**src/rtl/eth_pkt_gen_pkg.sv**
```systemverilog
// -----------------------------------------------------------------------------
// eth_pkt_gen_pkg
// Shared definitions for the Ethernet test-packet generator:
//   - FSM state encodings (IDLE, SEND, GAP, END)
//   - Ethernet / VLAN header constants and the effective header length
//   - latched header configuration struct
//   - hdr_byte(): returns header byte n of a frame built from that config
// Optional feature macro: ETH_PKT_GEN_VLAN_EN (adds the 802.1Q tag, H = 18).
// -----------------------------------------------------------------------------
package eth_pkt_gen_pkg;

   localparam logic [1:0] ST_IDLE = 2'd0;
   localparam logic [1:0] ST_SEND = 2'd1;
   localparam logic [1:0] ST_GAP  = 2'd2;
   localparam logic [1:0] ST_END  = 2'd3;

   localparam int          ETH_HDR_BYTES  = 14;
   localparam int          VLAN_TAG_BYTES = 4;
   localparam logic [15:0] VLAN_TPID      = 16'h8100;

`ifdef ETH_PKT_GEN_VLAN_EN
   localparam int HDR_LEN = ETH_HDR_BYTES + VLAN_TAG_BYTES;
`else
   localparam int HDR_LEN = ETH_HDR_BYTES;
`endif

   typedef struct packed {
      logic [47:0] dst;
      logic [47:0] src;
`ifdef ETH_PKT_GEN_VLAN_EN
      logic [11:0] vid;
      logic [2:0]  pri;
`endif
      logic [15:0] eth_type;
      logic [7:0]  seed;
   } hdr_cfg_t;

   // Header byte n (0 = first byte on the wire); n >= HDR_LEN returns 0.
   function automatic logic [7:0] hdr_byte(input hdr_cfg_t cfg, input logic [4:0] n);
      logic [7:0] b;
      b = 8'h00;
      case (n)
         5'd0:  b = cfg.dst[47:40];
         5'd1:  b = cfg.dst[39:32];
         5'd2:  b = cfg.dst[31:24];
         5'd3:  b = cfg.dst[23:16];
         5'd4:  b = cfg.dst[15:8];
         5'd5:  b = cfg.dst[7:0];
         5'd6:  b = cfg.src[47:40];
         5'd7:  b = cfg.src[39:32];
         5'd8:  b = cfg.src[31:24];
         5'd9:  b = cfg.src[23:16];
         5'd10: b = cfg.src[15:8];
         5'd11: b = cfg.src[7:0];
`ifdef ETH_PKT_GEN_VLAN_EN
         5'd12: b = VLAN_TPID[15:8];
         5'd13: b = VLAN_TPID[7:0];
         5'd14: b = {cfg.pri, 1'b0, cfg.vid[11:8]};
         5'd15: b = cfg.vid[7:0];
         5'd16: b = cfg.eth_type[15:8];
         5'd17: b = cfg.eth_type[7:0];
`else
         5'd12: b = cfg.eth_type[15:8];
         5'd13: b = cfg.eth_type[7:0];
`endif
         default: b = 8'h00;
      endcase
      return b;
   endfunction

endpackage

```
**src/rtl/eth_pkt_gen_beat.sv**
```systemverilog
// -----------------------------------------------------------------------------
// eth_pkt_gen_beat
// Combinational beat builder. For the beat that starts at frame byte Offset it
// produces the data bytes (byte 0 in the MSB lane) and MSB-contiguous byte
// enables. Bytes at or beyond Total are zero with their enable cleared.
// Ports:
//   Offset   in  17      frame byte index of lane 0
//   Cfg      in  struct  latched header configuration
//   Total    in  17      frame length in bytes (header + payload)
//   BeatData out DATA_W  beat data, network order
//   BeatKeep out DATA_W/8 byte enables, MSB = lane 0
// Optional feature macro: ETH_PKT_GEN_VLAN_EN (through the package header length).
// -----------------------------------------------------------------------------
module eth_pkt_gen_beat
   import eth_pkt_gen_pkg::*;
#(
   parameter int DATA_W = 32
)(
   input  logic [16:0]         Offset,
   input  hdr_cfg_t            Cfg,
   input  logic [16:0]         Total,
   output logic [DATA_W-1:0]   BeatData,
   output logic [DATA_W/8-1:0] BeatKeep
);

   localparam int BYTES = DATA_W / 8;

   for (genvar j = 0; j < BYTES; j++) begin : g_lane
      logic [16:0] pos;
      logic        in_frame;
      logic [7:0]  byte_val;

      assign pos      = Offset + 17'(j);
      assign in_frame = pos < Total;
      // Payload byte k = seed + k; only the low 8 bits of pos matter mod 256.
      assign byte_val = (pos < 17'(HDR_LEN)) ? hdr_byte(Cfg, pos[4:0])
                                             : Cfg.seed + (pos[7:0] - 8'(HDR_LEN));

      assign BeatKeep[BYTES-1-j]         = in_frame;
      assign BeatData[DATA_W-1-8*j -: 8] = in_frame ? byte_val : 8'h00;
   end

endmodule

```
**src/rtl/eth_pkt_gen.sv**
```systemverilog
// -----------------------------------------------------------------------------
// eth_pkt_gen
// In-fabric Ethernet test-packet generator with payload-length sweep,
// inter-packet gap, graceful stop and AXI-stream style backpressure.
// Ports:
//   SysClk, Rst            clock, asynchronous active-high reset
//   Start, Stop            run control pulses (Start latches all Cfg*)
//   Cfg*                   header fields, length sweep, packet count, gap, seed
//                          (CfgVlanId / CfgVlanPri only with ETH_PKT_GEN_VLAN_EN)
//   TxReady                sink ready
//   TxValid/Sop/Eop/Data/Keep  output stream
//   Busy, Done, PktCnt     run status
//   DbgState               current FSM state (debug visibility)
// Optional feature macro: ETH_PKT_GEN_VLAN_EN (802.1Q tag on every frame).
// -----------------------------------------------------------------------------
module eth_pkt_gen
   import eth_pkt_gen_pkg::*;
#(
   parameter int DATA_W  = 32,
   parameter int MAX_LEN = 9000,
   parameter int CNT_W   = 32
)(
   input  logic                SysClk,
   input  logic                Rst,
   input  logic                Start,
   input  logic                Stop,
   input  logic [47:0]         CfgDstMac,
   input  logic [47:0]         CfgSrcMac,
`ifdef ETH_PKT_GEN_VLAN_EN
   input  logic [11:0]         CfgVlanId,
   input  logic [2:0]          CfgVlanPri,
`endif
   input  logic [15:0]         CfgEthType,
   input  logic [15:0]         CfgPayLen,
   input  logic [15:0]         CfgLenStep,
   input  logic [15:0]         CfgPktNum,
   input  logic [15:0]         CfgGap,
   input  logic [7:0]          CfgSeed,
   input  logic                TxReady,
   output logic                TxValid,
   output logic                TxSop,
   output logic                TxEop,
   output logic [DATA_W-1:0]   TxData,
   output logic [DATA_W/8-1:0] TxKeep,
   output logic                Busy,
   output logic                Done,
   output logic [CNT_W-1:0]    PktCnt,
   output logic [1:0]          DbgState
);

   localparam int BYTES = DATA_W / 8;

   logic [1:0]          state;
   hdr_cfg_t            cfg;
   logic [15:0]         pay_len;
   logic [15:0]         len_base;
   logic [15:0]         len_step;
   logic [15:0]         pkt_num;
   logic [15:0]         gap;
   logic [15:0]         gap_cnt;
   logic [16:0]         offset;
   logic [16:0]         total;
   logic [16:0]         len_sum;
   logic                stop_pend;
   logic                hs;
   logic                last_beat;
   logic                run_end;
   logic [CNT_W-1:0]    cnt_inc;
   logic [DATA_W-1:0]   beat_data;
   logic [BYTES-1:0]    beat_keep;

   // Handshake: a beat transfers on a rising SysClk edge where TxValid and
   // TxReady are both high. TxValid is decoded from registered state only, and
   // offset/config change only on a transfer, so data and qualifiers hold
   // stable while TxReady is low.
   assign TxValid   = (state == ST_SEND);
   assign hs        = TxValid && TxReady;
   assign total     = 17'(HDR_LEN) + {1'b0, pay_len};
   assign last_beat = (offset + 17'(BYTES)) >= total;
   assign TxSop     = TxValid && (offset == 17'd0);
   assign TxEop     = TxValid && last_beat;
   assign TxData    = TxValid ? beat_data : '0;
   assign TxKeep    = TxValid ? beat_keep : '0;
   assign Busy      = (state == ST_SEND) || (state == ST_GAP);
   assign Done      = (state == ST_END);
   assign DbgState  = state;

   assign cnt_inc   = PktCnt + CNT_W'(1);
   // PktNum == 0 runs until stopped.
   assign run_end   = (pkt_num != 16'd0) && (cnt_inc == CNT_W'(pkt_num));
   assign len_sum   = {1'b0, pay_len} + {1'b0, len_step};

   eth_pkt_gen_beat #(.DATA_W(DATA_W)) u_beat (
      .Offset   (offset),
      .Cfg      (cfg),
      .Total    (total),
      .BeatData (beat_data),
      .BeatKeep (beat_keep)
   );

   always_ff @(posedge SysClk or posedge Rst) begin
      if (Rst) begin
         state     <= ST_IDLE;
         cfg       <= '0;
         pay_len   <= '0;
         len_base  <= '0;
         len_step  <= '0;
         pkt_num   <= '0;
         gap       <= '0;
         gap_cnt   <= '0;
         offset    <= '0;
         stop_pend <= 1'b0;
         PktCnt    <= '0;
      end else begin
         case (state)
            ST_IDLE: begin
               // Stop wins over a simultaneous Start.
               if (Start && !Stop) begin
                  state        <= ST_SEND;
                  cfg.dst      <= CfgDstMac;
                  cfg.src      <= CfgSrcMac;
`ifdef ETH_PKT_GEN_VLAN_EN
                  cfg.vid      <= CfgVlanId;
                  cfg.pri      <= CfgVlanPri;
`endif
                  cfg.eth_type <= CfgEthType;
                  cfg.seed     <= CfgSeed;
                  pay_len      <= (CfgPayLen == 16'd0) ? 16'd1 : CfgPayLen;
                  len_base     <= (CfgPayLen == 16'd0) ? 16'd1 : CfgPayLen;
                  len_step     <= CfgLenStep;
                  pkt_num      <= CfgPktNum;
                  gap          <= CfgGap;
                  offset       <= '0;
                  stop_pend    <= 1'b0;
                  PktCnt       <= '0;
               end
            end
            ST_SEND: begin
               if (Stop) stop_pend <= 1'b1;
               if (hs) begin
                  if (last_beat) begin
                     offset  <= '0;
                     PktCnt  <= cnt_inc;
                     pay_len <= (len_sum > 17'(MAX_LEN)) ? len_base : len_sum[15:0];
                     if (run_end || stop_pend || Stop) begin
                        state <= ST_END;
                     end else if (gap != 16'd0) begin
                        state   <= ST_GAP;
                        gap_cnt <= gap;
                     end
                  end else begin
                     offset <= offset + 17'(BYTES);
                  end
               end
            end
            ST_GAP: begin
               if (Stop) begin
                  state <= ST_END;
               end else if (gap_cnt == 16'd1) begin
                  state <= ST_SEND;
               end else begin
                  gap_cnt <= gap_cnt - 16'd1;
               end
            end
            ST_END:  state <= ST_IDLE;
            default: state <= ST_IDLE;
         endcase
      end
   end

endmodule

```
**config.mk**
```make
export PLATFORM = asap7
export DESIGN_NAME = eth_pkt_gen
export DESIGN_NICKNAME = d
export VERILOG_FILES = /design/src/rtl/eth_pkt_gen_pkg.sv /design/src/rtl/eth_pkt_gen_beat.sv /design/src/rtl/eth_pkt_gen.sv
export SDC_FILE = /design/constraint.sdc
export NUM_CORES = 1
export LEC_CHECK = 0
export CAP_MARGIN = 25
export CELL_PAD_IN_SITES_DETAIL_PLACEMENT = 2
export CELL_PAD_IN_SITES_GLOBAL_PLACEMENT = 2
export CORE_UTILIZATION = 40
export CORNER = BC
export CTS_CLUSTER_DIAMETER = 20
export DETAILED_ROUTE_END_ITERATION = 12
export DONT_BUFFER_PORTS = 1
export PLACE_DENSITY = 0.83
export SYNTH_ARGS = -nofsm -noshare
export SYNTH_HDL_FRONTEND = slang
export SYNTH_SLANG_ARGS = --single-unit
```
**constraint.sdc**
```tcl
# times in ps, capacitances in fF
create_clock -name SysClk -period 590 [get_ports SysClk]
set_input_delay 29.5 -clock SysClk [delete_from_list [all_inputs] [get_ports SysClk]]
set_output_delay 29.5 -clock SysClk [all_outputs]
set_load 2 [all_outputs]
```
==> run_summary.xml, run 1 <==
<?xml version="1.0" encoding="UTF-8"?>
<metrics>
  <group name="clock_network">
    <metric name="post_cts_setup_driven_buffer_insertion_count" unit="">0</metric>
    <metric name="h-tree-depth" unit="">1</metric>
    <metric name="gates_resized_cts_repair" unit="">0</metric>
    <metric name="clock_tree.root_cell" unit="">BUFx8_ASAP7_75t_R</metric>
    <metric name="cts_bufs_inserted" unit="">17</metric>
    <metric name="cts.sink_count" unit="">266</metric>
    <metric name="cts.path.max_buffers" unit="">3</metric>
    <metric name="cts-hold-fix-buffers" unit="">449</metric>
    <metric name="clk-insertion-delay-late" unit="ps">70</metric>
    <metric name="post_cts_clock_slew_at_the_launch_and_capture_registers_of_the_worst_setup_and_hold_paths" unit="ps">18</metric>
    <metric name="cts_tree" unit="">built</metric>
  </group>
  <group name="sta">
    <metric name="fmax" unit="MHz">1870</metric>
    <metric name="period_minus_slack" unit="ps">534.8</metric>
    <metric name="min_period_over_period" unit="">0.9064</metric>
    <metric name="maxSlewViolCount" unit="">0</metric>
    <metric name="timing.setup.tns" unit="ps">0</metric>
    <metric name="setup_ws" unit="ps">55.25</metric>
    <metric name="rsz0062_at_grt" unit="">no</metric>
    <metric name="finalClockSkew" unit="ps">7.660</metric>
    <metric name="timing.final.setup_violations" unit="">0</metric>
    <metric name="timing_worst_slew_pin_value" unit="ps">281.4</metric>
    <metric name="slew_headroom" unit="">0.1207</metric>
    <metric name="finalHoldViolations" unit="">0</metric>
  </group>
  <group name="grt">
    <metric name="grt.total_usage" unit="">0.1423</metric>
    <metric name="first_global_vias" unit="">20410</metric>
    <metric name="first_pass_grt_wire_length" unit="mm">13.34</metric>
    <metric name="overflow" unit="">0</metric>
    <metric name="pin_count_of_the_biggest_net_entering_global_routing" unit="">131</metric>
  </group>
  <group name="logic_synthesis">
    <metric name="netlist.top_cell.by_area" unit="">DFFASRHQNx1_ASAP7_75t_R</metric>
    <metric name="yosysSeqAreaShare" unit="">0.3890</metric>
    <metric name="async_reset_ff_frac" unit="">1.000</metric>
    <metric name="syn_area_per_cell" unit="µm²">0.1424</metric>
    <metric name="post_synth_num_cell_types" unit="">46</metric>
    <metric name="ys.flop_type" unit="">DFFASRHQNx1_ASAP7_75t_R</metric>
    <metric name="yosys_warnings" unit="">1</metric>
    <metric name="yosys_register_bits" unit="">266</metric>
    <metric name="synth.area.top_cells" unit="">DFFASRHQNx1_ASAP7_75t_R (39%), NAND2x1_ASAP7_75t_R (8.0%), OA21x2_ASAP7_75t_R (7.9%)</metric>
    <metric name="synthesized_area" unit="µm²">259.2</metric>
    <metric name="synth_top_cell_area_share" unit="">0.3890</metric>
    <metric name="post_synth_inst_count" unit="">1820</metric>
  </group>
  <group name="critical_path">
    <metric name="crit_top_cell" unit="">OR4x1_ASAP7_75t_R</metric>
    <metric name="worstPathRequired" unit="ps">561</metric>
    <metric name="critical_path.max_fanout" unit="">13</metric>
    <metric name="cp_cell_sequence" unit="">AO31x2, OR5x1, OR4x1, XNOR2x2, INVx1, AO22x1, OR4x1, OR3x1, AO21x1, OA211x2</metric>
    <metric name="critical-path-top-delay-family" unit="">simple AND/OR/NAND/NOR gates</metric>
    <metric name="arrival" unit="ps">505</metric>
    <metric name="worst_path_largest_cell_delay" unit="ps">77</metric>
    <metric name="cpMaxStageDelayCell" unit="">DFFASRHQNx1_ASAP7_75t_R</metric>
    <metric name="kind_of_end_point_of_the_critical_path" unit="">output port</metric>
    <metric name="critPathBufInv" unit="">1</metric>
    <metric name="timing.setup.critical_path_class" unit="">reg2out</metric>
    <metric name="crit_path_start_kind" unit="">register</metric>
  </group>
  <group name="flow_run">
    <metric name="drv.max_cap_violation_count" unit="">0</metric>
  </group>
  <group name="drt">
    <metric name="viasPerCell" unit="">8.285</metric>
    <metric name="post_drt_wl_per_cell" unit="µm">3.925</metric>
    <metric name="via_count" unit="">24720</metric>
    <metric name="number_of_drc_violations_after_detailed_routing" unit="">0</metric>
    <metric name="dr.pass1.iters" unit="">4</metric>
    <metric name="drt-initial-drc-count" unit="">635</metric>
    <metric name="wl" unit="mm">11.71</metric>
    <metric name="route.antenna.remaining_nets" unit="">0</metric>
  </group>
  <group name="die">
    <metric name="initial_standard_cell_utilization_of_the_core" unit="">0.4068</metric>
    <metric name="core" unit="µm²">637.3</metric>
    <metric name="ioPinCount" unit="">264</metric>
    <metric name="fp.dieH" unit="µm">27.46</metric>
    <metric name="floorplan.rows" unit="">93</metric>
    <metric name="die-area" unit="µm²">753.9</metric>
    <metric name="die_width" unit="µm">27.46</metric>
  </group>
  <group name="final_layout">
    <metric name="antenna_cells_inserted" unit="">0</metric>
    <metric name="area_growth" unit="%">27.63</metric>
    <metric name="fillCellCount" unit="">4314</metric>
    <metric name="num-nets-final" unit="">2939</metric>
    <metric name="layout-drive-gt1-share" unit="">0.4766</metric>
    <metric name="postLayoutCellArea" unit="µm²">330.9</metric>
  </group>
  <group name="placement">
    <metric name="buffers_on_ports" unit="">0</metric>
    <metric name="gp_congestion" unit="">0.5906</metric>
    <metric name="dp_worst_setup_slack" unit="ps">101.8</metric>
    <metric name="dp.final_hpwl" unit="mm">5.391</metric>
    <metric name="dpl-instance-area" unit="µm²">269.3</metric>
  </group>
  <group name="pwr">
    <metric name="vdd_drop_max" unit="mV">4.446</metric>
    <metric name="p_per_area" unit="mW/mm²">16190</metric>
    <metric name="post-layout-total-power" unit="mW">5.357</metric>
    <metric name="leak_pwr" unit="nW">180.3</metric>
  </group>
  <group name="worst_hold_path">
    <metric name="min-delay-path-class" unit="">in2reg</metric>
  </group>
  <group name="run_status">
    <metric name="result_of_the_run" unit="">finished, final reports clean</metric>
  </group>
</metrics>
-- cell families (layout without fill, tap and decap cells) --
logic type	count (synthesis)	after routing	share of synthesized area
AOI/OAI and AO/OA	566	566	0.2524
xor gates and xnor gates	120	120	0.07424
adders and majority gates	29	29	0.01749
buffers and inverters	247	912	0.05894
DFF	266	266	0.3890
other	2	268	0.0003374
and+or+nand+nor	590	590	0.2076
-- cells in the final DEF, fill, tap and decap left out, types with 6 or more instances in the layout --
| cell type | netlist | routed |
|---|---|---|
| BUFx2_ASAP7_75t_R | 117 | 750 |
| TIEHIx1_ASAP7_75t_R | 1 | 267 |
| DFFASRHQNx1_ASAP7_75t_R | 266 | 266 |
| NAND2x1_ASAP7_75t_R | 237 | 237 |
| OA21x2_ASAP7_75t_R | 201 | 201 |
| INVx1_ASAP7_75t_R | 115 | 114 |
| AO21x1_ASAP7_75t_R | 92 | 92 |
| XNOR2x2_ASAP7_75t_R | 89 | 89 |
| NOR2x1_ASAP7_75t_R | 75 | 75 |
| OA211x2_ASAP7_75t_R | 75 | 75 |
| OR3x1_ASAP7_75t_R | 62 | 61 |
| AND3x1_ASAP7_75t_R | 51 | 51 |
| OAI22x1_ASAP7_75t_R | 46 | 46 |
| OR2x2_ASAP7_75t_R | 41 | 41 |
| AND2x2_ASAP7_75t_R | 37 | 37 |
| OAI21x1_ASAP7_75t_R | 34 | 34 |
| OR4x1_ASAP7_75t_R | 31 | 31 |
| AOI21x1_ASAP7_75t_R | 31 | 31 |
| XOR2x2_ASAP7_75t_R | 31 | 31 |
| AO32x1_ASAP7_75t_R | 22 | 22 |
| AND4x1_ASAP7_75t_R | 22 | 22 |
| MAJx2_ASAP7_75t_R | 19 | 19 |
| BUFx16f_ASAP7_75t_R | 0 | 15 |
| AND5x1_ASAP7_75t_R | 12 | 12 |
| BUFx3_ASAP7_75t_R | 10 | 12 |
| AOI211x1_ASAP7_75t_R | 11 | 11 |
| AOI221x1_ASAP7_75t_R | 11 | 11 |
| OR5x1_ASAP7_75t_R | 10 | 10 |
| AOI22x1_ASAP7_75t_R | 10 | 10 |
| FAx1_ASAP7_75t_R | 10 | 10 |
| AO22x1_ASAP7_75t_R | 9 | 9 |
| AO221x1_ASAP7_75t_R | 7 | 7 |
| AO31x2_ASAP7_75t_R | 6 | 6 |
| INVx3_ASAP7_75t_R | 0 | 6 |
| BUFx8_ASAP7_75t_R | 0 | 6 |
-- power by group --
part           total (mW)  leakage [nW]  switching (mW)  internal, mW
logic                3.28           142            1.62          1.66
clock network       0.577          6.42           0.281         0.295
registers            1.50          31.8           0.435          1.07
total                5.36           180            2.34          3.02
-- synthesized netlist by cell type (11+ instances only) --
master,n
AND5x1_ASAP7_75t_R,12
OA21x2_ASAP7_75t_R,201
AOI221x1_ASAP7_75t_R,11
BUFx2_ASAP7_75t_R,117
XOR2x2_ASAP7_75t_R,31
AND2x2_ASAP7_75t_R,37
OR2x2_ASAP7_75t_R,41
AO32x1_ASAP7_75t_R,22
XNOR2x2_ASAP7_75t_R,89
OA211x2_ASAP7_75t_R,75
AND3x1_ASAP7_75t_R,51
NOR2x1_ASAP7_75t_R,75
AO21x1_ASAP7_75t_R,92
INVx1_ASAP7_75t_R,115
MAJx2_ASAP7_75t_R,19
AND4x1_ASAP7_75t_R,22
AOI21x1_ASAP7_75t_R,31
DFFASRHQNx1_ASAP7_75t_R,266
AOI211x1_ASAP7_75t_R,11
OR4x1_ASAP7_75t_R,31
OR3x1_ASAP7_75t_R,62
OAI21x1_ASAP7_75t_R,34
OAI22x1_ASAP7_75t_R,46
NAND2x1_ASAP7_75t_R,237
-- through the flow --
stage	util	cells	hold WS (ps)
after global placement	0.4225	2204	34.47
after global routing	0.5192	2984	0.1533
after detailed placement	0.4225	2204	34.55
final	0.5192	2984	1.850
after floorplan	-	2086	33.12
after CTS	0.4844	2683	-19.54
-- layout make-up --
cell class	count	area [µm²]	area share
multi-input combinational	1305	143.1	0.4324
sequential	266	100.8	0.3047
timing repair buffer	767	56.70	0.1714
tie	268	11.72	0.03543
tap	233	6.794	0.02053
clock buffer	23	6.080	0.01837
inverter	115	5.059	0.01529
clock inverter	7	0.5978	0.001807
-- final timing paths --
path,from,to,slack [ps],cells past startpoint
setup / recovery,pay_len[1]$_DFFE_PP0P_,TxData[8],55,10
min in group asynchronous,Rst,cfg[99]$_DFFE_PP0P_,12,5
hold / removal,CfgPayLen[15],len_base[15]$_DFFE_PP0P_,2,4
hold reg to reg,len_base[1]$_DFFE_PP0P_,len_base[1]$_DFFE_PP0P_,40,1
setup reg to reg,pay_len[1]$_DFFE_PP0P_,gap_cnt[0]$_DFFE_PP0P_,71,12
max in group asynchronous,Rst,cfg[110]$_DFFE_PP0P_,465,6
-- flip-flops by register name, summed over array words and instances (netlist names) --
name,count
offset,15
PktCnt,32
len_base,16
pay_len,16
gap_cnt,16
cfg,120
stop_pend,1
gap,16
DbgState,2
len_step,16
pkt_num,16
-- layer usage --
layer  track usage  routed length, µm  up-vias
M1               -                  -     7908
M4         0.03490               1351      425
M5         0.03600                774        8
M7               0                 18        -
M3          0.3147               6145     2395
M2          0.3038               3418    13980
M6               0                  3        8
-- worst register-to-register path, stage by stage, from the launching register on --
cell	delay (ps)
DFFASRHQNx1_ASAP7_75t_R	77
AO31x2_ASAP7_75t_R	33
OR5x1_ASAP7_75t_R	52
OR4x1_ASAP7_75t_R	41
NOR2x1_ASAP7_75t_R	18
XNOR2x2_ASAP7_75t_R	31
AO21x1_ASAP7_75t_R	16
OA211x2_ASAP7_75t_R	28
AO221x1_ASAP7_75t_R	57
AO32x1_ASAP7_75t_R	36
BUFx3_ASAP7_75t_R	33
OA211x2_ASAP7_75t_R	68
AOI21x1_ASAP7_75t_R	12
No activity file was read; power rests on OpenSTA's default activity.
==> inputs of run 2 (changes only) <==
- CELL_PAD_IN_SITES_DETAIL_PLACEMENT: 2 -> unset
- CELL_PAD_IN_SITES_GLOBAL_PLACEMENT: 2 -> unset
- PLACE_DENSITY: 0.83 -> 0.63
- SKIP_CTS_REPAIR_TIMING: unset -> 1
==> run_summary.xml, run 2 (synthesis gave the netlist of run 1 again) <==
<?xml version="1.0" encoding="UTF-8"?>
<metrics>
  <group name="run_status">
    <metric name="violations_in_the_final_reports" unit="">hold timing, slew limit</metric>
    <metric name="result_of_the_run" unit="">finished with violations</metric>
  </group>
  <group name="final_layout">
    <metric name="top_regs" unit="">cfg: 120 flops, PktCnt: 32 flops</metric>
    <metric name="max_flop_register" unit="">cfg</metric>
    <metric name="fillCellCount" unit="">3208</metric>
    <metric name="antenna_cells_inserted" unit="">0</metric>
    <metric name="most_frequent_cells_in_the_layout" unit="">BUFx2_ASAP7_75t_R (450), TIEHIx1_ASAP7_75t_R (267), DFFASRHQNx1_ASAP7_75t_R (266)</metric>
    <metric name="most_common_library_cell_in_the_layout_ignoring_fill_and_taps" unit="">BUFx2_ASAP7_75t_R</metric>
    <metric name="final_util" unit="">0.4850</metric>
    <metric name="num-nets-final" unit="">2639</metric>
    <metric name="layout-drive-gt1-share" unit="">0.4120</metric>
    <metric name="largest_register_ffs" unit="">120</metric>
    <metric name="area_growth" unit="%">19.22</metric>
  </group>
  <group name="pwr">
    <metric name="clkPwrFrac" unit="">0.112</metric>
    <metric name="p_comb_frac" unit="">0.601</metric>
    <metric name="vdd_drop_max" unit="mV">5.759</metric>
    <metric name="p_int" unit="mW">2.982</metric>
    <metric name="leak_pwr" unit="nW">167.0</metric>
    <metric name="seqPwrFrac" unit="">0.287</metric>
    <metric name="netSwitchingFraction" unit="">0.3991</metric>
    <metric name="net-switching-power" unit="mW">1.980</metric>
    <metric name="p_per_area" unit="mW/mm²">16060</metric>
  </group>
  <group name="sta">
    <metric name="timing.setup.tns" unit="ps">0</metric>
    <metric name="timing.final.setup_violations" unit="">0</metric>
    <metric name="timing_worst_slew_pin_value" unit="ps">391.9</metric>
    <metric name="whs" unit="ps">-16.98</metric>
    <metric name="finalClockSkew" unit="ps">6.849</metric>
    <metric name="slew_headroom" unit="">-0.2246</metric>
    <metric name="period_minus_slack" unit="ps">525.3</metric>
    <metric name="min_period_over_period" unit="">0.8903</metric>
    <metric name="fmax" unit="MHz">1904</metric>
    <metric name="maxSlewViolCount" unit="">47</metric>
    <metric name="rsz0062_at_grt" unit="">no</metric>
    <metric name="finalHoldViolations" unit="">148</metric>
  </group>
  <group name="die">
    <metric name="initial_standard_cell_utilization_of_the_core" unit="">0.4068</metric>
    <metric name="core" unit="µm²">637.3</metric>
    <metric name="die_width" unit="µm">27.46</metric>
    <metric name="floorplan.rows" unit="">93</metric>
    <metric name="die-area" unit="µm²">753.9</metric>
    <metric name="fp.dieH" unit="µm">27.46</metric>
    <metric name="ioPinCount" unit="">264</metric>
  </group>
  <group name="clock_network">
    <metric name="clock_tree.root_cell" unit="">BUFx8_ASAP7_75t_R</metric>
    <metric name="cts.path.max_buffers" unit="">3</metric>
    <metric name="clk-insertion-delay-late" unit="ps">68</metric>
    <metric name="cts_bufs_inserted" unit="">17</metric>
    <metric name="cts.sink_count" unit="">266</metric>
    <metric name="post_cts_clock_slew_at_the_launch_and_capture_registers_of_the_worst_setup_and_hold_paths" unit="ps">15</metric>
    <metric name="cts_tree" unit="">built</metric>
    <metric name="h-tree-depth" unit="">1</metric>
  </group>
  <group name="drt">
    <metric name="route.antenna.remaining_nets" unit="">0</metric>
    <metric name="viasPerCell" unit="">7.566</metric>
    <metric name="via_count" unit="">20290</metric>
    <metric name="post_drt_wl_per_cell" unit="µm">2.487</metric>
    <metric name="drt-initial-drc-count" unit="">545</metric>
    <metric name="dr.pass1.iters" unit="">4</metric>
    <metric name="wl" unit="mm">6.669</metric>
    <metric name="number_of_drc_violations_after_detailed_routing" unit="">0</metric>
  </group>
  <group name="worst_hold_path">
    <metric name="hold-path-endpoint" unit="">cfg[81]$_DFFE_PP0P_</metric>
    <metric name="number_of_cells_on_the_worst_hold_path" unit="">3</metric>
    <metric name="hp-start" unit="">CfgDstMac[9]</metric>
    <metric name="min-delay-path-class" unit="">in2reg</metric>
  </group>
  <group name="placement">
    <metric name="dp.final_hpwl" unit="mm">4.655</metric>
    <metric name="buffers_on_ports" unit="">0</metric>
    <metric name="gp_congestion" unit="">0.6008</metric>
  </group>
  <group name="critical_path">
    <metric name="critical_path.max_fanout" unit="">10</metric>
    <metric name="rr_endpoint" unit="">gap_cnt[6]$_DFFE_PP0P_</metric>
    <metric name="worstPathRequired" unit="ps">561</metric>
    <metric name="kind_of_end_point_of_the_critical_path" unit="">output port</metric>
    <metric name="worst_path_largest_cell_delay" unit="ps">70</metric>
    <metric name="timing.reg2reg.worst_path_depth" unit="">12</metric>
    <metric name="crit_path_start_kind" unit="">register</metric>
    <metric name="timing.setup.critical_path_class" unit="">reg2out</metric>
    <metric name="cpMaxStageDelayCell" unit="">DFFASRHQNx1_ASAP7_75t_R</metric>
    <metric name="r2r_slack" unit="ps">92</metric>
    <metric name="cp_cell_sequence" unit="">AO31x2, OR5x1, OR4x1, XNOR2x2, INVx1, AO22x1, OR4x1, OR3x1, AO21x1, OA211x2</metric>
    <metric name="crit_top_cell" unit="">OR4x1_ASAP7_75t_R</metric>
    <metric name="timing.rr.start" unit="">PktCnt[2]$_DFFE_PP0P_</metric>
    <metric name="arrival" unit="ps">496</metric>
  </group>
  <group name="grt">
    <metric name="first_global_vias" unit="">15810</metric>
    <metric name="first_pass_grt_wire_length" unit="mm">9.414</metric>
    <metric name="grt.total_usage" unit="">0.09685</metric>
    <metric name="pin_count_of_the_biggest_net_entering_global_routing" unit="">126</metric>
    <metric name="overflow" unit="">0</metric>
  </group>
  <group name="flow_run">
    <metric name="drv.max_cap_violation_count" unit="">0</metric>
  </group>
</metrics>
run 2: area by class of cell:
cell class	instances	area (µm²)	area share
Multi-Input combinational cell	1305	143.1	0.4630
Sequential cell	266	100.8	0.3263
Timing Repair Buffer	467	34.55	0.1118
Tie cell	268	11.72	0.03793
Tap cell	233	6.794	0.02198
Clock buffer	23	6.036	0.01953
Inverter	115	5.059	0.01637
Clock inverter	5	0.9769	0.003161
run 2: through the flow:
step           cells  total power [mW]  hold WS (ps)  worst slack, ps  area, µm²
2_1_floorplan   2086             3.806         33.12            53.74      270.9
4_1_cts         2234             4.637        -47.25            69.84      276.4
3_3_place_gp    2206             4.063         34.46            110.2      269.4
6_report        2682             4.962        -16.98            64.74      309.1
5_1_grt         2682             5.113        -20.68            56.05      309.1
3_5_place_dp    2206             4.079         34.54            106.1      269.4
run 2: power by group through the flow:
stage,registers [mW],logic (mW),clock network (mW)
2_1_floorplan,1.34,2.46,0
6_report,1.43,2.98,0.556
3_3_place_gp,1.43,2.63,0
3_5_place_dp,1.43,2.65,0
5_1_grt,1.44,3.09,0.580
4_1_cts,1.42,2.65,0.562
run 2: critical path, delay by kind of cell (launching register included):
kind	cells	cell delay [ps]
compound gates	4	144
xor+xnor	1	31
buf+inv	1	12
flops	1	70
simple gates	4	158
run 2: worst max-delay path by stage:
stage | start | endpoint | slack (ps) | depth (start not counted)
6_report | pay_len[4]$_DFFE_PP0P_ | TxData[10] | 65 | 10
5_1_grt | pay_len[4]$_DFFE_PP0P_ | TxData[9] | 56 | 10
4_1_cts | pay_len[4]$_DFFE_PP0P_ | TxData[9] | 70 | 10
3_5_place_dp | PktCnt[2]$_DFFE_PP0P_ | gap_cnt[6]$_DFFE_PP0P_ | 106 | 12
3_3_place_gp | PktCnt[2]$_DFFE_PP0P_ | gap_cnt[6]$_DFFE_PP0P_ | 110 | 12
2_1_floorplan | Rst | DbgState[0]$_DFFE_PP0P_ | 54 | 1
run 2: routing by layer:
metal  routed length, µm  vias to the layer above  GRT usage
M1                     -                     7304          -
M2                  2462                    11480     0.2295
M3                  3241                     1303     0.1840
M4                   709                      203    0.03505
M5                   254                        2    0.02879
M6                     1                        0          0
M7                     0                        -          0
==> inputs of run 3 (changes only) <==
- SYNTH_HIERARCHICAL: unset -> 1
- SYNTH_MINIMUM_KEEP_SIZE: unset -> 0
==> run_summary.xml, run 3 <==
<?xml version="1.0" encoding="UTF-8"?>
<metrics>
  <group name="logic_synthesis">
    <metric name="synthesized_area" unit="µm²">345.3</metric>
    <metric name="yosys_warnings" unit="">33</metric>
    <metric name="yosysSeqAreaShare" unit="">0.2920</metric>
    <metric name="netlist.top_cell.by_area" unit="">DFFASRHQNx1_ASAP7_75t_R</metric>
    <metric name="syn_area_per_cell" unit="µm²">0.1301</metric>
    <metric name="post_synth_inst_count" unit="">2655</metric>
    <metric name="synth_common_cells" unit="">INVx1_ASAP7_75t_R (271), DFFASRHQNx1_ASAP7_75t_R (266), OA21x2_ASAP7_75t_R (251)</metric>
    <metric name="synthMostInstantiatedCell" unit="">INVx1_ASAP7_75t_R</metric>
    <metric name="async_reset_ff_frac" unit="">1.000</metric>
    <metric name="synth.area.top_cells" unit="">DFFASRHQNx1_ASAP7_75t_R (29%), OA21x2_ASAP7_75t_R (7.4%), XNOR2x2_ASAP7_75t_R (6.8%)</metric>
    <metric name="ys.flop_type" unit="">DFFASRHQNx1_ASAP7_75t_R</metric>
    <metric name="post_synth_num_cell_types" unit="">53</metric>
    <metric name="yosys_register_bits" unit="">266</metric>
    <metric name="synth_top_cell_area_share" unit="">0.2920</metric>
  </group>
  <group name="sta">
    <metric name="timing.final.setup_violations" unit="">0</metric>
    <metric name="period_minus_slack" unit="ps">551.9</metric>
    <metric name="fmax" unit="MHz">1812</metric>
    <metric name="rsz0062_at_grt" unit="">no</metric>
    <metric name="slew_headroom" unit="">0.2262</metric>
    <metric name="timing.setup.tns" unit="ps">0</metric>
    <metric name="whs" unit="ps">-12.95</metric>
    <metric name="min_period_over_period" unit="">0.9354</metric>
    <metric name="timing_worst_slew_pin_value" unit="ps">247.6</metric>
    <metric name="finalHoldViolations" unit="">6</metric>
    <metric name="maxSlewViolCount" unit="">0</metric>
    <metric name="finalClockSkew" unit="ps">7.169</metric>
  </group>
  <group name="critical_path">
    <metric name="critPathBufInv" unit="">1</metric>
    <metric name="worst_path_largest_cell_delay" unit="ps">77</metric>
    <metric name="crit_path_start_kind" unit="">register</metric>
    <metric name="arrival" unit="ps">522</metric>
    <metric name="kind_of_end_point_of_the_critical_path" unit="">output port</metric>
    <metric name="critical_path.max_fanout" unit="">14</metric>
    <metric name="timing.reg2reg.worst_path_depth" unit="">10</metric>
    <metric name="critical_path_cell_count" unit="">13</metric>
    <metric name="cp_cell_sequence" unit="">AND3x1, OR3x1, NOR3x1, NOR2x1, INVx1, NAND2x1, OA21x2, AOI211x1, OR5x1, OR3x1, OA21x2, OA211x2, AND3x1</metric>
    <metric name="critical-path-top-delay-family" unit="">simple AND/OR/NAND/NOR gates</metric>
    <metric name="timing.setup.critical_path_class" unit="">reg2out</metric>
    <metric name="worstPathRequired" unit="ps">561</metric>
    <metric name="cpMaxStageDelayCell" unit="">DFFASRHQNx1_ASAP7_75t_R</metric>
  </group>
  <group name="placement">
    <metric name="dp.final_hpwl" unit="mm">7.447</metric>
    <metric name="gp_congestion" unit="">0.6128</metric>
    <metric name="buffers_on_ports" unit="">0</metric>
  </group>
  <group name="grt">
    <metric name="pin_count_of_the_biggest_net_entering_global_routing" unit="">147</metric>
    <metric name="overflow" unit="">0</metric>
    <metric name="first_global_vias" unit="">23990</metric>
    <metric name="first_pass_grt_wire_length" unit="mm">14.54</metric>
    <metric name="grt.total_usage" unit="">0.1161</metric>
  </group>
  <group name="final_layout">
    <metric name="largest_register_ffs" unit="">120</metric>
    <metric name="most_frequent_cells_in_the_layout" unit="">BUFx2_ASAP7_75t_R (608), INVx1_ASAP7_75t_R (270), DFFASRHQNx1_ASAP7_75t_R (266), TIEHIx1_ASAP7_75t_R (266), OA21x2_ASAP7_75t_R (251)</metric>
    <metric name="layout-drive-gt1-share" unit="">0.4340</metric>
    <metric name="most_common_library_cell_in_the_layout_ignoring_fill_and_taps" unit="">BUFx2_ASAP7_75t_R</metric>
    <metric name="antenna_cells_inserted" unit="">0</metric>
    <metric name="fillCellCount" unit="">4124</metric>
    <metric name="max_flop_register" unit="">cfg</metric>
    <metric name="area_growth" unit="%">16.57</metric>
    <metric name="num-nets-final" unit="">3558</metric>
    <metric name="top_regs" unit="">cfg: 120 flops, PktCnt: 32 flops</metric>
  </group>
  <group name="clock_network">
    <metric name="clock_tree.root_cell" unit="">BUFx8_ASAP7_75t_R</metric>
    <metric name="h-tree-depth" unit="">1</metric>
    <metric name="cts_tree" unit="">built</metric>
    <metric name="cts.path.max_buffers" unit="">3</metric>
    <metric name="cts.sink_count" unit="">266</metric>
    <metric name="clk-insertion-delay-late" unit="ps">69</metric>
    <metric name="cts_bufs_inserted" unit="">17</metric>
    <metric name="post_cts_clock_slew_at_the_launch_and_capture_registers_of_the_worst_setup_and_hold_paths" unit="ps">13</metric>
  </group>
  <group name="run_status">
    <metric name="violations_in_the_final_reports" unit="">hold timing</metric>
    <metric name="result_of_the_run" unit="">finished with violations</metric>
  </group>
  <group name="die">
    <metric name="die-area" unit="µm²">984.8</metric>
    <metric name="initial_standard_cell_utilization_of_the_core" unit="">0.4039</metric>
    <metric name="fp.dieH" unit="µm">31.38</metric>
    <metric name="die_width" unit="µm">31.38</metric>
    <metric name="floorplan.rows" unit="">108</metric>
    <metric name="ioPinCount" unit="">264</metric>
    <metric name="core" unit="µm²">855.0</metric>
  </group>
  <group name="flow_run">
    <metric name="drv.max_cap_violation_count" unit="">0</metric>
  </group>
  <group name="drt">
    <metric name="via_count" unit="">30390</metric>
    <metric name="wl_m2" unit="mm">3.487</metric>
    <metric name="drt-initial-drc-count" unit="">955</metric>
    <metric name="post_drt_wl_per_cell" unit="µm">2.883</metric>
    <metric name="detailroute.wirelength.m4" unit="mm">1.479</metric>
    <metric name="detailroute.wirelength.m3" unit="mm">5.137</metric>
    <metric name="dr.pass1.iters" unit="">5</metric>
    <metric name="route.antenna.remaining_nets" unit="">0</metric>
    <metric name="number_of_drc_violations_after_detailed_routing" unit="">0</metric>
    <metric name="wl" unit="mm">10.48</metric>
    <metric name="viasPerCell" unit="">8.354</metric>
  </group>
  <group name="pwr">
    <metric name="clkPwrFrac" unit="">0.091</metric>
    <metric name="p_per_area" unit="mW/mm²">15540</metric>
    <metric name="netSwitchingFraction" unit="">0.4326</metric>
    <metric name="net-switching-power" unit="mW">2.706</metric>
    <metric name="p_int" unit="mW">3.550</metric>
    <metric name="seqPwrFrac" unit="">0.225</metric>
    <metric name="vdd_drop_max" unit="mV">4.993</metric>
    <metric name="leak_pwr" unit="nW">243.1</metric>
    <metric name="p_comb_frac" unit="">0.684</metric>
  </group>
  <group name="worst_hold_path">
    <metric name="min-delay-path-class" unit="">in2reg</metric>
    <metric name="number_of_cells_on_the_worst_hold_path" unit="">3</metric>
  </group>
</metrics>
## run 3: cell types whose count changed in the layout (fill, tap and decap cells not counted), sizes merged, moves of 22 or more
cell,delta
BUF,+162
INV,+161
OR2,+128
NAND2,-112
AO221,+84
AO22,+78
AND3,+71
AO32,+65
XNOR2,+58
OA21,+50
OR4,+40
AND4,+36
AND2,+28
OA211,-22
## run 3: kinds of logic (layout without fill, tap and decap cells)
group           Yosys count  count (layout)  synth area share
compound gates          854             854            0.2985
other cells               2             270         0.0002533
xor+xnor                186             186           0.08647
flops                   266             266            0.2920
simple gates            816             816            0.2211
fa+ha+maj                41              41           0.01854
buf+inv                 490             933           0.08314
## run 3: worst paths after layout
kind | slack (ps) | from | to
worst max-delay path | 38 | pay_len[2]$_DFFE_PP0P_ | TxData[3]
worst min register to register | 40 | gap_cnt[12]$_DFFE_PP0P_ | gap_cnt[12]$_DFFE_PP0P_
worst max register to register | 76 | pay_len[2]$_DFFE_PP0P_ | gap_cnt[0]$_DFFE_PP0P_
min in group asynchronous | 4 | Rst | cfg[113]$_DFFE_PP0P_
max in group asynchronous | 496 | Rst | cfg[12]$_DFFE_PP0P_
worst min-delay path | -13 | CfgGap[9] | gap[9]$_DFFE_PP0P_
## run 3: tightest hold or removal path: cells and delay by family
| kind | cells | cell delay, ps |
|---|---|---|
| compound gates | 1 | 15 |
| buf+inv | 2 | 22 |
## run 3: area by class of cell
cell class              instances  area, µm²  area share
clock inverters                10      1.545    0.003839
well taps                     271      7.902     0.01963
flip-flops and latches        266      100.8      0.2505
inverters                     271      11.88     0.02952
multi-input cells            1897      215.7      0.5359
clock buffers                  20      5.657     0.01405
tie cells                     270      11.81     0.02934
repair buffers                632      47.18      0.1172
## run 3: power groups by stage
stage                     clock (mW)  combinational (mW)  sequential, mW
after global placement             0                3.84            1.41
after global routing           0.590                4.42            1.42
final                          0.567                4.28            1.41
after detailed placement           0                3.87            1.42
after floorplan                    0                3.54            1.33
after CTS                      0.569                3.88            1.40
## run 3: metal layers
| layer | GRT usage | up-vias | share of wire |
|---|---|---|---|
| M1 | - | 10690 | - |
| M5 | 0.02726 | 2 | 0.036 |
| M2 | 0.2691 | 16500 | 0.33 |
| M7 | 0 | - | 0 |
| M4 | 0.03941 | 345 | 0.14 |
| M3 | 0.2314 | 2853 | 0.49 |
| M6 | 0 | 0 | 0.00029 |
## run 3: metrics by stage
stage / power (mW) / cell area [µm²] / utilization / worst slack, ps / std cells
2_1_floorplan: 4.870 / 357.0 / - / 53.74 / 2923
6_report: 6.256 / 402.5 / 0.4708 / 38.11 / 3637
3_5_place_dp: 5.288 / 350.4 / 0.4098 / 94.02 / 2997
3_3_place_gp: 5.257 / 350.4 / 0.4098 / 105.2 / 2997
5_1_grt: 6.434 / 402.5 / 0.4708 / 17.95 / 3637
4_1_cts: 5.851 / 357.6 / 0.4182 / 36.78 / 3027
